<file path="src/rtl/phy_types_pkg.sv">
// Shared types for the PHY TX arbitration path.
package phy_types_pkg;

  localparam int unsigned ARB_CNT_W = 4;

  typedef enum logic [1:0] {
    ARB_IDLE = 2'd0,
    ARB_LOAD = 2'd1,
    ARB_SEND = 2'd2
  } arb_state_t;

endpackage

</file>
<file path="src/rtl/rr_arbiter.sv">
// Combinational round-robin picker: first eligible index at or above rr_ptr, wrapping.
module rr_arbiter #(
  parameter int unsigned NREQ = 4
) (
  input  logic [NREQ-1:0]         elig,
  input  logic [$clog2(NREQ)-1:0] rr_ptr,
  output logic                    gnt_valid,
  output logic [$clog2(NREQ)-1:0] gnt_idx
);

  localparam int unsigned IW = $clog2(NREQ);

  int unsigned idx;

  always_comb begin
    gnt_valid = 1'b0;
    gnt_idx   = '0;
    idx       = 0;
    for (int unsigned k = 0; k < NREQ; k++) begin
      idx = (32'(rr_ptr) + k) % NREQ;
      if (!gnt_valid && elig[IW'(idx)]) begin
        gnt_valid = 1'b1;
        gnt_idx   = IW'(idx);
      end
    end
  end

endmodule

</file>
<file path="src/rtl/phy_tx_arb_ctrl.sv">
// Round-robin scheduler sharing the 8b10b TX encoder among NREQ queues;
// grants one queue, streams its packet word by word, then rotates priority.
module phy_tx_arb_ctrl
  import phy_types_pkg::*;
#(
  parameter int unsigned NBITS = 8,
  parameter int unsigned NREQ  = 4
) (
  input  logic                      clk,
  input  logic                      rst_n,
  input  logic                      clear,
  input  logic [NREQ-1:0]           req,
  input  logic [NREQ*ARB_CNT_W-1:0] req_cnt,
  input  logic [NREQ*NBITS-1:0]     req_data,
  output logic [NREQ-1:0]           que_dec,
  output logic [NREQ-1:0]           que_clear,
  output logic [NBITS-1:0]          out_data,
  output logic                      out_valid,
  output logic                      out_last,
  input  logic                      out_ready,
  output logic [$clog2(NREQ)-1:0]   grant_id,
  output logic                      busy
);

  localparam int unsigned GW = $clog2(NREQ);

  arb_state_t           state_q, state_d;
  logic [GW-1:0]        grant_q, grant_d;
  logic [GW-1:0]        rr_q, rr_d;
  logic [ARB_CNT_W-1:0] rem_q, rem_d;

  logic [ARB_CNT_W-1:0] cnt_a  [NREQ];
  logic [NBITS-1:0]     data_a [NREQ];
  logic [NREQ-1:0]      elig;
  logic                 gnt_valid;
  logic [GW-1:0]        gnt_idx;

  function automatic logic [GW-1:0] ptr_after(input logic [GW-1:0] g);
    return (g == GW'(NREQ - 1)) ? '0 : g + GW'(1);
  endfunction

  // Unpack per-queue fields; zero-length packets are never eligible.
  always_comb begin
    for (int i = 0; i < NREQ; i++) begin
      cnt_a[i]  = req_cnt[i*ARB_CNT_W +: ARB_CNT_W];
      data_a[i] = req_data[i*NBITS +: NBITS];
      elig[i]   = req[i] && (cnt_a[i] != '0);
    end
  end

  rr_arbiter #(.NREQ(NREQ)) u_rr (
    .elig      (elig),
    .rr_ptr    (rr_q),
    .gnt_valid (gnt_valid),
    .gnt_idx   (gnt_idx)
  );

  always_ff @(posedge clk or negedge rst_n) begin
    if (!rst_n) begin
      state_q <= ARB_IDLE;
      grant_q <= '0;
      rr_q    <= '0;
      rem_q   <= '0;
    end else begin
      state_q <= state_d;
      grant_q <= grant_d;
      rr_q    <= rr_d;
      rem_q   <= rem_d;
    end
  end

  // Next-state and output decode; clear overrides any handshake.
  always_comb begin
    state_d   = state_q;
    grant_d   = grant_q;
    rr_d      = rr_q;
    rem_d     = rem_q;
    que_dec   = '0;
    que_clear = '0;
    out_valid = 1'b0;
    out_data  = '0;
    out_last  = 1'b0;

    if (state_q == ARB_SEND) begin
      out_valid = 1'b1;
      out_data  = data_a[grant_q];
      out_last  = (rem_q == ARB_CNT_W'(1));
    end

    if (clear) begin
      state_d = ARB_IDLE;
      rem_d   = '0;
      if (state_q != ARB_IDLE) begin
        que_clear[grant_q] = 1'b1;
        rr_d               = ptr_after(grant_q);
      end
    end else begin
      unique case (state_q)
        ARB_IDLE: begin
          if (gnt_valid) begin
            grant_d = gnt_idx;
            rem_d   = cnt_a[gnt_idx];
            state_d = ARB_LOAD;
          end
        end
        ARB_LOAD: state_d = ARB_SEND;
        ARB_SEND: begin
          if (out_ready) begin
            que_dec[grant_q] = 1'b1;
            rem_d            = rem_q - ARB_CNT_W'(1);
            if (rem_q <= ARB_CNT_W'(1)) begin
              state_d = ARB_IDLE;
              rem_d   = '0;
              rr_d    = ptr_after(grant_q);
            end
          end
        end
        default: state_d = ARB_IDLE;
      endcase
    end
  end

  assign grant_id = grant_q;
  assign busy     = (state_q != ARB_IDLE);

endmodule

</file>
<file path="config.mk">
export PLATFORM = ihp-sg13g2
export DESIGN_NAME = phy_tx_arb_ctrl
export DESIGN_NICKNAME = d
export VERILOG_FILES = /design/src/rtl/phy_types_pkg.sv /design/src/rtl/rr_arbiter.sv /design/src/rtl/phy_tx_arb_ctrl.sv
export SDC_FILE = /design/constraint.sdc
export NUM_CORES = 1
export LEC_CHECK = 0
export BUFFER_PORTS_ARGS = -buffer_cell sg13g2_buf_4
export CORE_UTILIZATION = 25
export DETAILED_ROUTE_END_ITERATION = 8
export SYNTH_ARGS = -nofsm -noshare
export SYNTH_HDL_FRONTEND = slang
export SYNTH_SLANG_ARGS = --single-unit
</file>
<file path="constraint.sdc">
create_clock -name clk -period 1.33 [get_ports clk]
set_input_delay 0.133 -clock clk [delete_from_list [all_inputs] [get_ports clk]]
set_output_delay 0.133 -clock clk [all_outputs]
set_load 0.02 [all_outputs]
</file>
<file path="ihp-sg13g2_excerpts/config.mk">
# Excerpt of ihp-sg13g2/config.mk
# The design's config.mk overrides what is set with ?=.
export DONT_USE_CELLS += \
sg13g2_lgcp_1 \
sg13g2_sighold \
sg13g2_slgcp_1 \
sg13g2_dfrbp_2
export CORE_MARGIN ?= 17.5
export PLACE_DENSITY ?= 0.65
export MIN_ROUTING_LAYER    ?= Metal2
export MAX_ROUTING_LAYER    ?= Metal5
</file>
<file path="ihp-sg13g2_excerpts/tech.lef">
# Excerpt of ihp-sg13g2/lef/sg13g2_tech.lef
LAYER Metal1
  TYPE ROUTING ;
  DIRECTION HORIZONTAL ;
  PITCH 0.42 ;
  WIDTH 0.16 ;
END Metal1
LAYER Metal2
  TYPE ROUTING ;
  DIRECTION VERTICAL ;
  PITCH 0.48 ;
  WIDTH 0.20 ;
END Metal2
LAYER Metal3
  TYPE ROUTING ;
  DIRECTION HORIZONTAL ;
  PITCH 0.42 ;
  WIDTH 0.20 ;
END Metal3
LAYER Metal4
  TYPE ROUTING ;
  DIRECTION VERTICAL ;
  PITCH 0.48 ;
  WIDTH 0.20 ;
END Metal4
LAYER Metal5
  TYPE ROUTING ;
  DIRECTION HORIZONTAL ;
  PITCH 0.42 ;
  WIDTH 0.20 ;
END Metal5
# Excerpt of ihp-sg13g2/lef/sg13g2_stdcell.lef
SITE CoreSite
  CLASS CORE ;
  SIZE 0.48 BY 3.78 ;
END CoreSite
</file>
<file path="ihp-sg13g2_excerpts/setRC.tcl">
# Excerpt of ihp-sg13g2/setRC.tcl
# Resistance in kohm and capacitance in pF, per um of wire. Final timing uses extracted values instead.
set_layer_rc -layer Metal2 -resistance 2.53519E-03 -capacitance 1.69121E-04
set_layer_rc -layer Metal3 -resistance 1.54329E-03 -capacitance 1.82832E-04
set_layer_rc -layer Metal4 -resistance 6.31424E-04 -capacitance 1.66454E-04
set_layer_rc -layer Metal5 -resistance 6.84051E-04 -capacitance 8.57431E-05
set_wire_rc -signal -resistance 2.07259E-03 -capacitance 1.73072E-04
set_wire_rc -clock -resistance 2.48603E-03 -capacitance 1.44812E-04
</file>
<file path="ihp-sg13g2_excerpts/cells.lib">
/* Parts of the Liberty data used for synthesis and timing (excerpt, values as in the source).
   Cells: for some kinds of gate, the type with the most instances after synthesis (run 1). Some
   cells of the worst setup path after layout (run 1) are included. Delay tables are given for some
   arcs of that path. Other cells, attributes and tables are omitted. */
/* ihp-sg13g2/lib/sg13g2_stdcell_typ_1p20V_25C.lib */
library (sg13g2_stdcell_typ_1p20V_25C) {
  delay_model : table_lookup;
  capacitive_load_unit (1,pf);
  leakage_power_unit : "1pW";
  time_unit : "1ns";
  voltage_unit : "1V";
  input_threshold_pct_fall : 50;
  input_threshold_pct_rise : 50;
  nom_temperature : 25;
  nom_voltage : 1.2;
  output_threshold_pct_fall : 50;
  output_threshold_pct_rise : 50;
  slew_lower_threshold_pct_fall : 20;
  slew_lower_threshold_pct_rise : 20;
  slew_upper_threshold_pct_fall : 80;
  slew_upper_threshold_pct_rise : 80;
  operating_conditions (sg13g2_stdcell_typ_1p20V_25C) {
    process : 1;
    temperature : 25;
    voltage : 1.2;
  }
  lu_table_template (TIMING_DELAY_7x7ds1) {
    variable_1 : input_net_transition;
    variable_2 : total_output_net_capacitance;
  }
  cell (sg13g2_and2_1) {
    area : 9.072;
    cell_leakage_power : 137.61;
    pin (X) {
      direction : "output";
      function : "(A*B)";
      timing () {
        related_pin : "B";
        timing_sense : positive_unate;
        timing_type : combinational;
        cell_fall (TIMING_DELAY_7x7ds1) {
          index_1 ("0.0186, 0.0966, 0.174, 0.3294, 0.6408, 1.263, 2.5074");
          index_2 ("0.001, 0.0234, 0.039, 0.0648, 0.108, 0.18, 0.3");
          values ( \
            "0.0614448, 0.117965, 0.153018, 0.210706, 0.306659, 0.466508, 0.732921", \
            "0.0973659, 0.155017, 0.190214, 0.247848, 0.344, 0.503835, 0.770086", \
            "0.120862, 0.179861, 0.215178, 0.272913, 0.36892, 0.528953, 0.795142", \
            "0.154212, 0.216689, 0.252002, 0.309939, 0.406068, 0.566132, 0.832455", \
            "0.199945, 0.269128, 0.304506, 0.362277, 0.458214, 0.618285, 0.88465", \
            "0.256306, 0.336777, 0.373573, 0.431159, 0.526749, 0.68673, 0.952606", \
            "0.325908, 0.424188, 0.463893, 0.524454, 0.62005, 0.77953, 1.04597" \
          );
        }
      }
    }
    pin (A) {
      direction : "input";
      capacitance : 0.00254256;
    }
    pin (B) {
      direction : "input";
      capacitance : 0.00253612;
    }
  }
  cell (sg13g2_buf_1) {
    area : 7.2576;
    pin (X) {
      direction : "output";
      function : "A";
      timing () {
        related_pin : "A";
        timing_sense : positive_unate;
        timing_type : combinational;
        cell_rise (TIMING_DELAY_7x7ds1) {
          index_1 ("0.0186, 0.0966, 0.174, 0.3294, 0.6408, 1.263, 2.5074");
          index_2 ("0.001, 0.0234, 0.039, 0.0648, 0.108, 0.18, 0.3");
          values ( \
            "0.0497009, 0.115315, 0.158891, 0.230819, 0.350969, 0.551218, 0.884669", \
            "0.0829743, 0.149228, 0.192875, 0.26469, 0.385024, 0.585176, 0.91895", \
            "0.103788, 0.170779, 0.214343, 0.286279, 0.406452, 0.606907, 0.940268", \
            "0.132908, 0.202704, 0.246186, 0.317797, 0.437829, 0.63809, 0.971759", \
            "0.172056, 0.249008, 0.292117, 0.363637, 0.483223, 0.683356, 1.01661", \
            "0.224761, 0.315172, 0.358203, 0.429152, 0.5489, 0.747993, 1.08054", \
            "0.295565, 0.406667, 0.45348, 0.525325, 0.64542, 0.845755, 1.1786" \
          );
        }
      }
    }
    pin (A) {
      direction : "input";
      capacitance : 0.00226339;
    }
  }
  cell (sg13g2_dfrbpq_1) {
    area : 48.9888;
    cell_leakage_power : 510.516;
    pin (Q) {
      direction : "output";
      function : "IQ";
      timing () {
        related_pin : "CLK";
        timing_sense : non_unate;
        timing_type : rising_edge;
        cell_rise (TIMING_DELAY_7x7ds1) {
          index_1 ("0.0186, 0.0966, 0.174, 0.3294, 0.6408, 1.263, 2.5074");
          index_2 ("0.001, 0.0234, 0.039, 0.0648, 0.108, 0.18, 0.3");
          values ( \
            "0.156312, 0.221556, 0.264872, 0.336742, 0.456284, 0.655461, 0.98727", \
            "0.193883, 0.259702, 0.303134, 0.374646, 0.494267, 0.693571, 1.02603", \
            "0.219552, 0.28525, 0.328671, 0.400172, 0.519756, 0.718981, 1.05283", \
            "0.258003, 0.323679, 0.367198, 0.438686, 0.558207, 0.75734, 1.0894", \
            "0.313349, 0.378983, 0.422406, 0.494019, 0.613563, 0.812697, 1.14462", \
            "0.389671, 0.455303, 0.498808, 0.570266, 0.689911, 0.889149, 1.22102", \
            "0.492522, 0.55849, 0.601935, 0.673454, 0.793027, 0.992345, 1.32417" \
          );
        }
      }
    }
    pin (CLK) {
      direction : "input";
      capacitance : 0.00276968;
    }
    pin (D) {
      direction : "input";
      capacitance : 0.00141962;
    }
    pin (RESET_B) {
      direction : "input";
      capacitance : 0.00508666;
    }
    ff (IQ,IQN) {
      clear : "RESET_B'";
      clocked_on : "CLK";
      next_state : "D";
    }
  }
  cell (sg13g2_inv_1) {
    area : 5.4432;
    cell_leakage_power : 63.0032;
    pin (Y) {
      direction : "output";
      function : "!(A)";
    }
    pin (A) {
      direction : "input";
      capacitance : 0.00286745;
    }
  }
  cell (sg13g2_nand2_1) {
    area : 7.2576;
    cell_leakage_power : 81.2456;
    pin (Y) {
      direction : "output";
      function : "!(A*B)";
    }
    pin (A) {
      direction : "input";
      capacitance : 0.00288593;
    }
    pin (B) {
      direction : "input";
      capacitance : 0.00297812;
    }
  }
  cell (sg13g2_nor2_1) {
    area : 7.2576;
    cell_leakage_power : 82.9235;
    pin (Y) {
      direction : "output";
      function : "!(A+B)";
    }
    pin (A) {
      direction : "input";
      capacitance : 0.00304068;
    }
    pin (B) {
      direction : "input";
      capacitance : 0.00291906;
    }
  }
}
</file>
== Cells and area after synthesis (run 1), for the excerpt's cell types ==
Cells by type
  nor2_1: count 18, area 130.6 µm²
  inv_1: count 16, area 87.1 µm²
  nand2_1: count 15, area 108.9 µm²
  and2_1: count 11, area 99.8 µm²
  dfrbpq_1: count 10, area 489.9 µm²
  buf_1: count 4, area 29.0 µm²
  types not in the excerpt (21): count 75, area 1110.3 µm²
  total: count 149, area 2055.6 µm²

== Cell delays on the worst setup path of the routed design (run 1) ==
With extracted wires. A load is pins plus wire; the timer also models wire resistance, so a delay can differ from the table's value at that load.
Launch
  kind: reg-to-output
  clock arrival at the launching flip-flop: 0.1680 ns
Arcs
  dfrbpq_1: arc CLK->Q, edge in and out rise->rise, wire delay to the input 0.0000 ns, slew at the input 0.0384 ns, load capacitance 0.0372 pF, cell delay 0.2694 ns
  buf_1: arc A->X, edge in and out rise->rise, wire delay to the input 0.0002 ns, slew at the input 0.1561 ns, load capacitance 0.0376 pF, cell delay 0.2051 ns
  mux4_1: arc S0->X, edge in and out rise->fall, wire delay to the input 0.0006 ns, slew at the input 0.1590 ns, load capacitance 0.0042 pF, cell delay 0.2664 ns
  and2_1: arc B->X, edge in and out fall->fall, wire delay to the input 0.0000 ns, slew at the input 0.0427 ns, load capacitance 0.0048 pF, cell delay 0.0822 ns
  buf_4: arc A->X, edge in and out fall->fall, wire delay to the input 0.0000 ns, slew at the input 0.0275 ns, load capacitance 0.0238 pF, cell delay 0.0824 ns
At the end point
  arrival time: 1.0747 ns
  data required time: 1.1970 ns
  slack: 0.1223 ns

==> run_results.csv, run 1 <==
group,metric,value,unit
clocking,root_buffer,"buf_4",
power_and_ir_drop,p_total,1.70,mW
logic_synthesis,synth.most_common_cell,"nor2_1",
clocking,cts-resized-gates,0,
power_and_ir_drop,power.density,516,mW/mm^2
timing,clock_skew,0.000673,ns
logic_synthesis,synth_common_cells,"18 x nor2_1, 16 x inv_1, 15 x nand2_1",
timing,period_minus_slack,1.21,ns
logic_synthesis,syn-cell-area,0.00206,mm^2
setup_path,required,1.20,ns
clocking,clock-sinks,10,
clocking,clk_pin_slew,0.04,ns
finish,antenna_cells,0,
detailed_routing,dr.pass1.iters,4,
setup_path,end_kind,"primary output",
finish,register_area,490,um^2
setup_path,cp_max_fo,6,
logic_synthesis,avgSynthCellArea,13.8,um^2
timing,drv_slew,0,
placement,gp_congestion,0.519,
setup_path,cp.arrival,1.07,ns
logic_synthesis,ys_warn_count,1,
clocking,hold_buffers,0,
clocking,clkLatencyLatePin,0.17,ns
detailed_routing,wl_per_cell,25.2,um
grt,grt_usage,5.20,%
timing,finalCritPeriodShare,90.8,%
logic_synthesis,synthCells,149,
finish,nets,297,
logic_synthesis,ys_types,27,
grt,grt_max_degree,9,
clocking,cts_buffers,3,
power_and_ir_drop,ir_drop,2570,uV
logic_synthesis,synth_nets,205,
timing,fmax,0.828,GHz
logic_synthesis,yosys-top-cells-area,"dfrbpq_1 24%, mux4_1 19%, nor2_1 6.4%",
logic_synthesis,synth_area_leader_cell,"dfrbpq_1",
detailed_routing,wl_metal2,3.03,mm
logic_synthesis,synth_top_flop_cell,"dfrbpq_1",
placement,portBuffers,76,
finish,syn2layout_area_growth,59.8,%
timing,relSlewSlack,90.5,%
finish,drive_gt1_share,36.4,%
floorplanning,die_h,126,um
floorplanning,die_w,126,um
timing,rsz0062_at_grt,"no",
floorplanning,core,0.00785,mm^2
logic_synthesis,ys_seq_area_share,23.8,%
logic_synthesis,ys_seq_elements,10,
finish,layout.cells.non_filler,239,
placement,place_hpwl,5.42,mm
floorplanning,initial_utilization,26.2,%
setup_path,critPathLaunchType,"flip-flop",
logic_synthesis,synth_top_cell_area_share,23.8,%
timing,setup_viol,0,
timing,finalSetupTns,0,ns
detailed_routing,drcViolationCount,0,
clocking,htreeDepth,1,
grt,antenna_found_initial,0,
floorplanning,n_tap_cell,0,
detailed_routing,via_count,1359,
floorplanning,rows,23,
floorplanning,io_pins,77,
detailed_routing,ant_nets,0,
detailed_routing,dr.first_iter.drc_count,46,
grt,first_global_vias,1390,
setup_path,critical_path_class,"reg2out",
power_and_ir_drop,leakage,307,nW
detailed_routing,route.metal3.wl,2.93,mm
floorplanning,dieArea,0.0158,mm^2
timing,drv_fanout,0,
worst_hold_path,hold_class,"in2reg",
detailed_routing,routed_wirelength,6.02,mm
grt,grt_overflow,0,
detailed_routing,via_per_inst,5.69,
detailed_routing,wl_metal4,46,um
grt,grt_pass1_wl,9.17,mm
clocking,cts_buffer_depth,2,
run_status,outcome,"complete, no violations",
run,max-cap-violations,0,
placement,dp.cells,236,
timing,worstMarginPinSlew,0.238,ns
timing,hold_viol_final,0,
finish,multi_input_area,0.00143,mm^2
clocking,cts_tree,"done",
clocking,cts_setup_buffers,0,
finish,num-fill-cells,514,
## routing by layer
metal | up-vias | share of wire, % | GRT usage, %
Metal5 | - | 0 | 0
Metal4 | 0 | 0.76 | 0
Metal3 | 15 | 49 | 8.82
Metal2 | 606 | 50 | 12.4
Metal1 | 738 | - | -
## registers in the layout, summed over array words and instances, names as in the netlist
| register | cells |
|---|---|
| rr_q | 2 |
| rem_q | 4 |
| state_q | 2 |
| grant_id | 2 |
## cell type report
cell class | count | share of cell area [%]
multi-input cells | 118 | 43.4
repair buffers | 92 | 37.7
clock buffers | 3 | 1.33
inverters | 16 | 2.65
flip-flops and latches | 10 | 14.9
## power breakdown
part / total (mW) / internal, mW / switching (mW)
Clock: 0.148 / 0.0827 / 0.0651
Combinational: 0.933 / 0.557 / 0.375
Sequential: 0.616 / 0.537 / 0.0790
## worst max-delay path, cell delays in order (launching register included)
cell and delay (ns):
dfrbpq_1 0.27, buf_1 0.21, mux4_1 0.27, and2_1 0.08, buf_4 0.08
## cell usage in the layout (no fill, tap or decap), types with 3 or more instances in the layout
master,Yosys,final
o21ai_1,10,10
buf_4,0,79
dfrbpq_1,10,10
and2_1,11,11
nor2_1,18,18
a21oi_1,10,10
and3_1,5,5
nand2b_1,4,4
nand4_1,4,4
a221oi_1,4,4
inv_1,16,16
nor3_1,4,4
nand2_1,15,15
buf_1,4,13
a22oi_1,3,3
mux4_1,10,10
or4_1,3,3
nor2b_1,3,3
## worst paths after layout
| check | from | end | slack [ns] | cells past startpoint |
|---|---|---|---|---|
| worst max-delay path | grant_id[0]$_DFFE_PN0P_ | out_data[0] | 0.12 | 4 |
| worst max register to register | rr_q[1]$_DFFE_PN0P_ | rem_q[3]$_DFFE_PN0P_ | 0.17 | 6 |
| worst min-delay path | clear | state_q[1]$_DFFE_PN0P_ | 0.11 | 2 |
| min in group asynchronous | rst_n | rem_q[2]$_DFFE_PN0P_ | 0.14 | 1 |
| worst min register to register | rr_q[0]$_DFFE_PN0P_ | rr_q[0]$_DFFE_PN0P_ | 0.33 | 2 |
| max in group asynchronous | rst_n | rr_q[1]$_DFFE_PN0P_ | 0.91 | 2 |
## kinds of logic after synthesis
family / count (synthesis) / synth area share, %
AO/OA/AOI/OAI: 29 / 14.5
buffers and inverters: 21 / 6.80
AND/OR/NAND/NOR: 79 / 36.4
multiplexers: 10 / 18.5
flip-flops: 10 / 23.8
## per-stage QoR
step | instance area (um^2) | worst slack (ns) | util [%] | hold WS, ns
2_1_floorplan | 2060 | 0.106 | - | 0.186
3_3_place_gp | 3240 | 0.0356 | 41.3 | 0.298
3_5_place_dp | 3240 | 0.0442 | 41.3 | 0.293
4_1_cts | 3290 | 0.0977 | 41.9 | 0.113
5_1_grt | 3290 | 0.00940 | 41.9 | 0.110
6_report | 3290 | 0.122 | 41.9 | 0.114
Power figures use the tool's default switching activity.
==> inputs of run 2 (changes only) <==
clock period = 1.05 ns   (was 1.33 ns; I/O delays follow)
==> run 2 against run 1 <==
Against the previous run: the flow now finishes with violations (negative setup slack); global-route usage rose by 0.52 points; critical path depth rose by 3; die area did not move; final cell count rose by 17%; register-to-register slack got worse by 0.23 ns; worst hold slack got worse by 0.023 ns; sequential share of layout area fell by 1.8 points; utilization rose by 6.3 points; wire length rose by 8.1%; total power rose by 44%; clock power rose by 22%.
==> run_results.csv, run 2 (same netlist as run 1, synthesis figures left out) <==
group,metric,value,unit
run_status,outcome,"finished, violations left",
run_status,failed_checks,"negative setup slack",
clocking,cts_buffers,3,
clocking,hold_buffers,0,
finish,top_register,"rem_q",
timing,finalSetupTns,-0.207,ns
power_and_ir_drop,leakage,286,nW
detailed_routing,drcViolationCount,0,
detailed_routing,route.metal3.wl,2.94,mm
finish,syn2layout_area_growth,84.0,%
timing,fmax,0.904,GHz
power_and_ir_drop,p_sw_share,30.0,%
floorplanning,die_h,126,um
finish,final_cell_mix,"77 x buf_4, 44 x buf_1, 15 x inv_1",
placement,dp.cells,268,
detailed_routing,wl_per_cell,23.2,um
setup_path,required,1.09,ns
timing,hold_viol_final,0,
clocking,cts_buffer_depth,2,
floorplanning,io_pins,77,
grt,grt_pass1_wl,10.2,mm
floorplanning,dieArea,0.0158,mm^2
setup_path,rr_worst_depth,7,
setup_path,critPathLaunchType,"flip-flop",
setup_path,critical_path_class,"reg2reg",
detailed_routing,wl_metal2,3.49,mm
timing,setup_ws,-0.0566,ns
floorplanning,core,0.00785,mm^2
finish,num-fill-cells,489,
worst_hold_path,hold_start,"clear",
grt,grt_max_degree,9,
setup_path,max_stage_delay,0.21,ns
power_and_ir_drop,ir_drop,5290,uV
floorplanning,rows,23,
detailed_routing,via_per_inst,5.28,
clocking,clock-sinks,10,
clocking,clk_pin_slew,0.04,ns
setup_path,cp_cell_sequence,"and2_2, a221oi_1, or3_1, buf_2, and3_1, o21ai_1, nand4_1",
timing,period_minus_slack,1.11,ns
power_and_ir_drop,internal-power,1.71,mW
setup_path,rr_startpoint,"rr_q[1]$_DFFE_PN0P_",
clocking,cts_tree,"done",
timing,drv_fanout,0,
setup_path,cp_max_fo,4,
detailed_routing,dr.pass1.iters,4,
setup_path,end_kind,"flip-flop",
grt,first_global_vias,1603,
grt,grt_overflow,0,
finish,layout.cells.non_filler,280,
timing,drv_slew,0,
power_and_ir_drop,comb_power_share,60.8,%
finish,nets,338,
detailed_routing,ant_nets,0,
power_and_ir_drop,p_total,2.44,mW
timing,relSlewSlack,90.5,%
placement,place_hpwl,5.79,mm
finish,largest_reg_flops,4,
clocking,htreeDepth,1,
setup_path,setup.worst_path.start,"rr_q[1]$_DFFE_PN0P_",
timing,worstMarginPinSlew,0.238,ns
timing,finalCritPeriodShare,105,%
power_and_ir_drop,power.density,644,mW/mm^2
detailed_routing,via_count,1477,
run,max-cap-violations,0,
timing,clock_skew,0.00358,ns
timing,setup_viol,5,
floorplanning,n_tap_cell,0,
floorplanning,initial_utilization,26.2,%
timing,rsz0062_at_grt,"yes",
placement,gp_congestion,0.511,
power_and_ir_drop,seq_power_share,31.8,%
clocking,clkLatencyLatePin,0.17,ns
detailed_routing,routed_wirelength,6.50,mm
finish,mostFrequentLayoutCell,"buf_4",
setup_path,cp_slowest_cell,"dfrbpq_2",
power_and_ir_drop,clock_power_share,7.4,%
clocking,root_buffer,"buf_4",
placement,dpl_worst_slack,-0.212,ns
power_and_ir_drop,switchingPower,730,uW
placement,portBuffers,76,
finish,utilization,48.2,%
grt,antenna_found_initial,0,
finish,drive_gt1_share,41.1,%
grt,grt_usage,5.72,%
floorplanning,die_w,126,um
worst_hold_path,hold_class,"in2reg",
detailed_routing,dr.first_iter.drc_count,117,
worst_hold_path,hold_depth,2,
setup_path,cp.arrival,1.14,ns
finish,antenna_cells,0,
detailed_routing,wl_metal4,75,um
[run 2: cell count changes in the layout (fill, tap and decap cells not counted), moves of 3 or more]
cell,delta
nand2_1,-3
buf_1,+31
nand2_2,+3
buf_2,+3
dfrbpq_1,-4
nor2_2,+4
buf_8,+9
dfrbpq_2,+4
nor2_1,-4
[run 2: worst paths after layout]
| kind | endpoint | slack, ns |
|---|---|---|
| worst max-delay path | rem_q[2]$_DFFE_PN0P_ | -0.06 |
| worst min-delay path | state_q[1]$_DFFE_PN0P_ | 0.09 |
| worst max register to register | rem_q[2]$_DFFE_PN0P_ | -0.06 |
| worst min register to register | rem_q[3]$_DFFE_PN0P_ | 0.35 |
| max in group asynchronous | rem_q[3]$_DFFE_PN0P_ | 0.65 |
| min in group asynchronous | rem_q[0]$_DFFE_PN0P_ | 0.12 |
[run 2: layer usage]
metal | vias up | GRT usage (%) | part of all wire (%)
Metal5 | - | 0 | 0
Metal4 | 0 | 0 | 1.2
Metal3 | 16 | 8.91 | 45
Metal2 | 638 | 14.7 | 54
Metal1 | 823 | - | -
[run 2: power by group through the flow]
stage	clock [mW]	sequential [mW]	combinational, mW
after floorplan	0	0.762	0.814
after global placement	0	0.775	1.32
after detailed placement	0	0.774	1.34
after CTS	0.186	0.779	1.37
after global routing	0.198	0.788	1.60
final	0.181	0.774	1.48
[run 2: final cells by class]
cell class                      instances  area (um^2)  area share (%)
Clock buffer                            3         43.5            1.15
Inverter                               16         92.5            2.45
Multi-Input combinational cell        118         1480            39.0
Sequential cell                        10          497            13.1
Timing Repair Buffer                  133         1670            44.3
[run 2: through the flow]
step           cell area (um^2)  hold WS [ns]
2_1_floorplan              2060         0.158
4_1_cts                    3590        0.0861
3_5_place_dp               3510         0.265
5_1_grt                    3780        0.0968
3_3_place_gp               3500         0.265
6_report                   3780        0.0913
[run 2: worst max-delay path: cells and delay by family, from the launching register on]
family,cells,cell delay (ns)
AO/OA/AOI/OAI,2,0.16
flip-flops,1,0.21
buffers and inverters,1,0.11
AND/OR/NAND/NOR,4,0.50
[run 2: repair_timing]
item | in CTS | in global routing
setup buffers | 0 | 9
endpoints found under the setup margin | 19 | 26
resized for setup | 12 | 23
pin swaps | 7 | 17
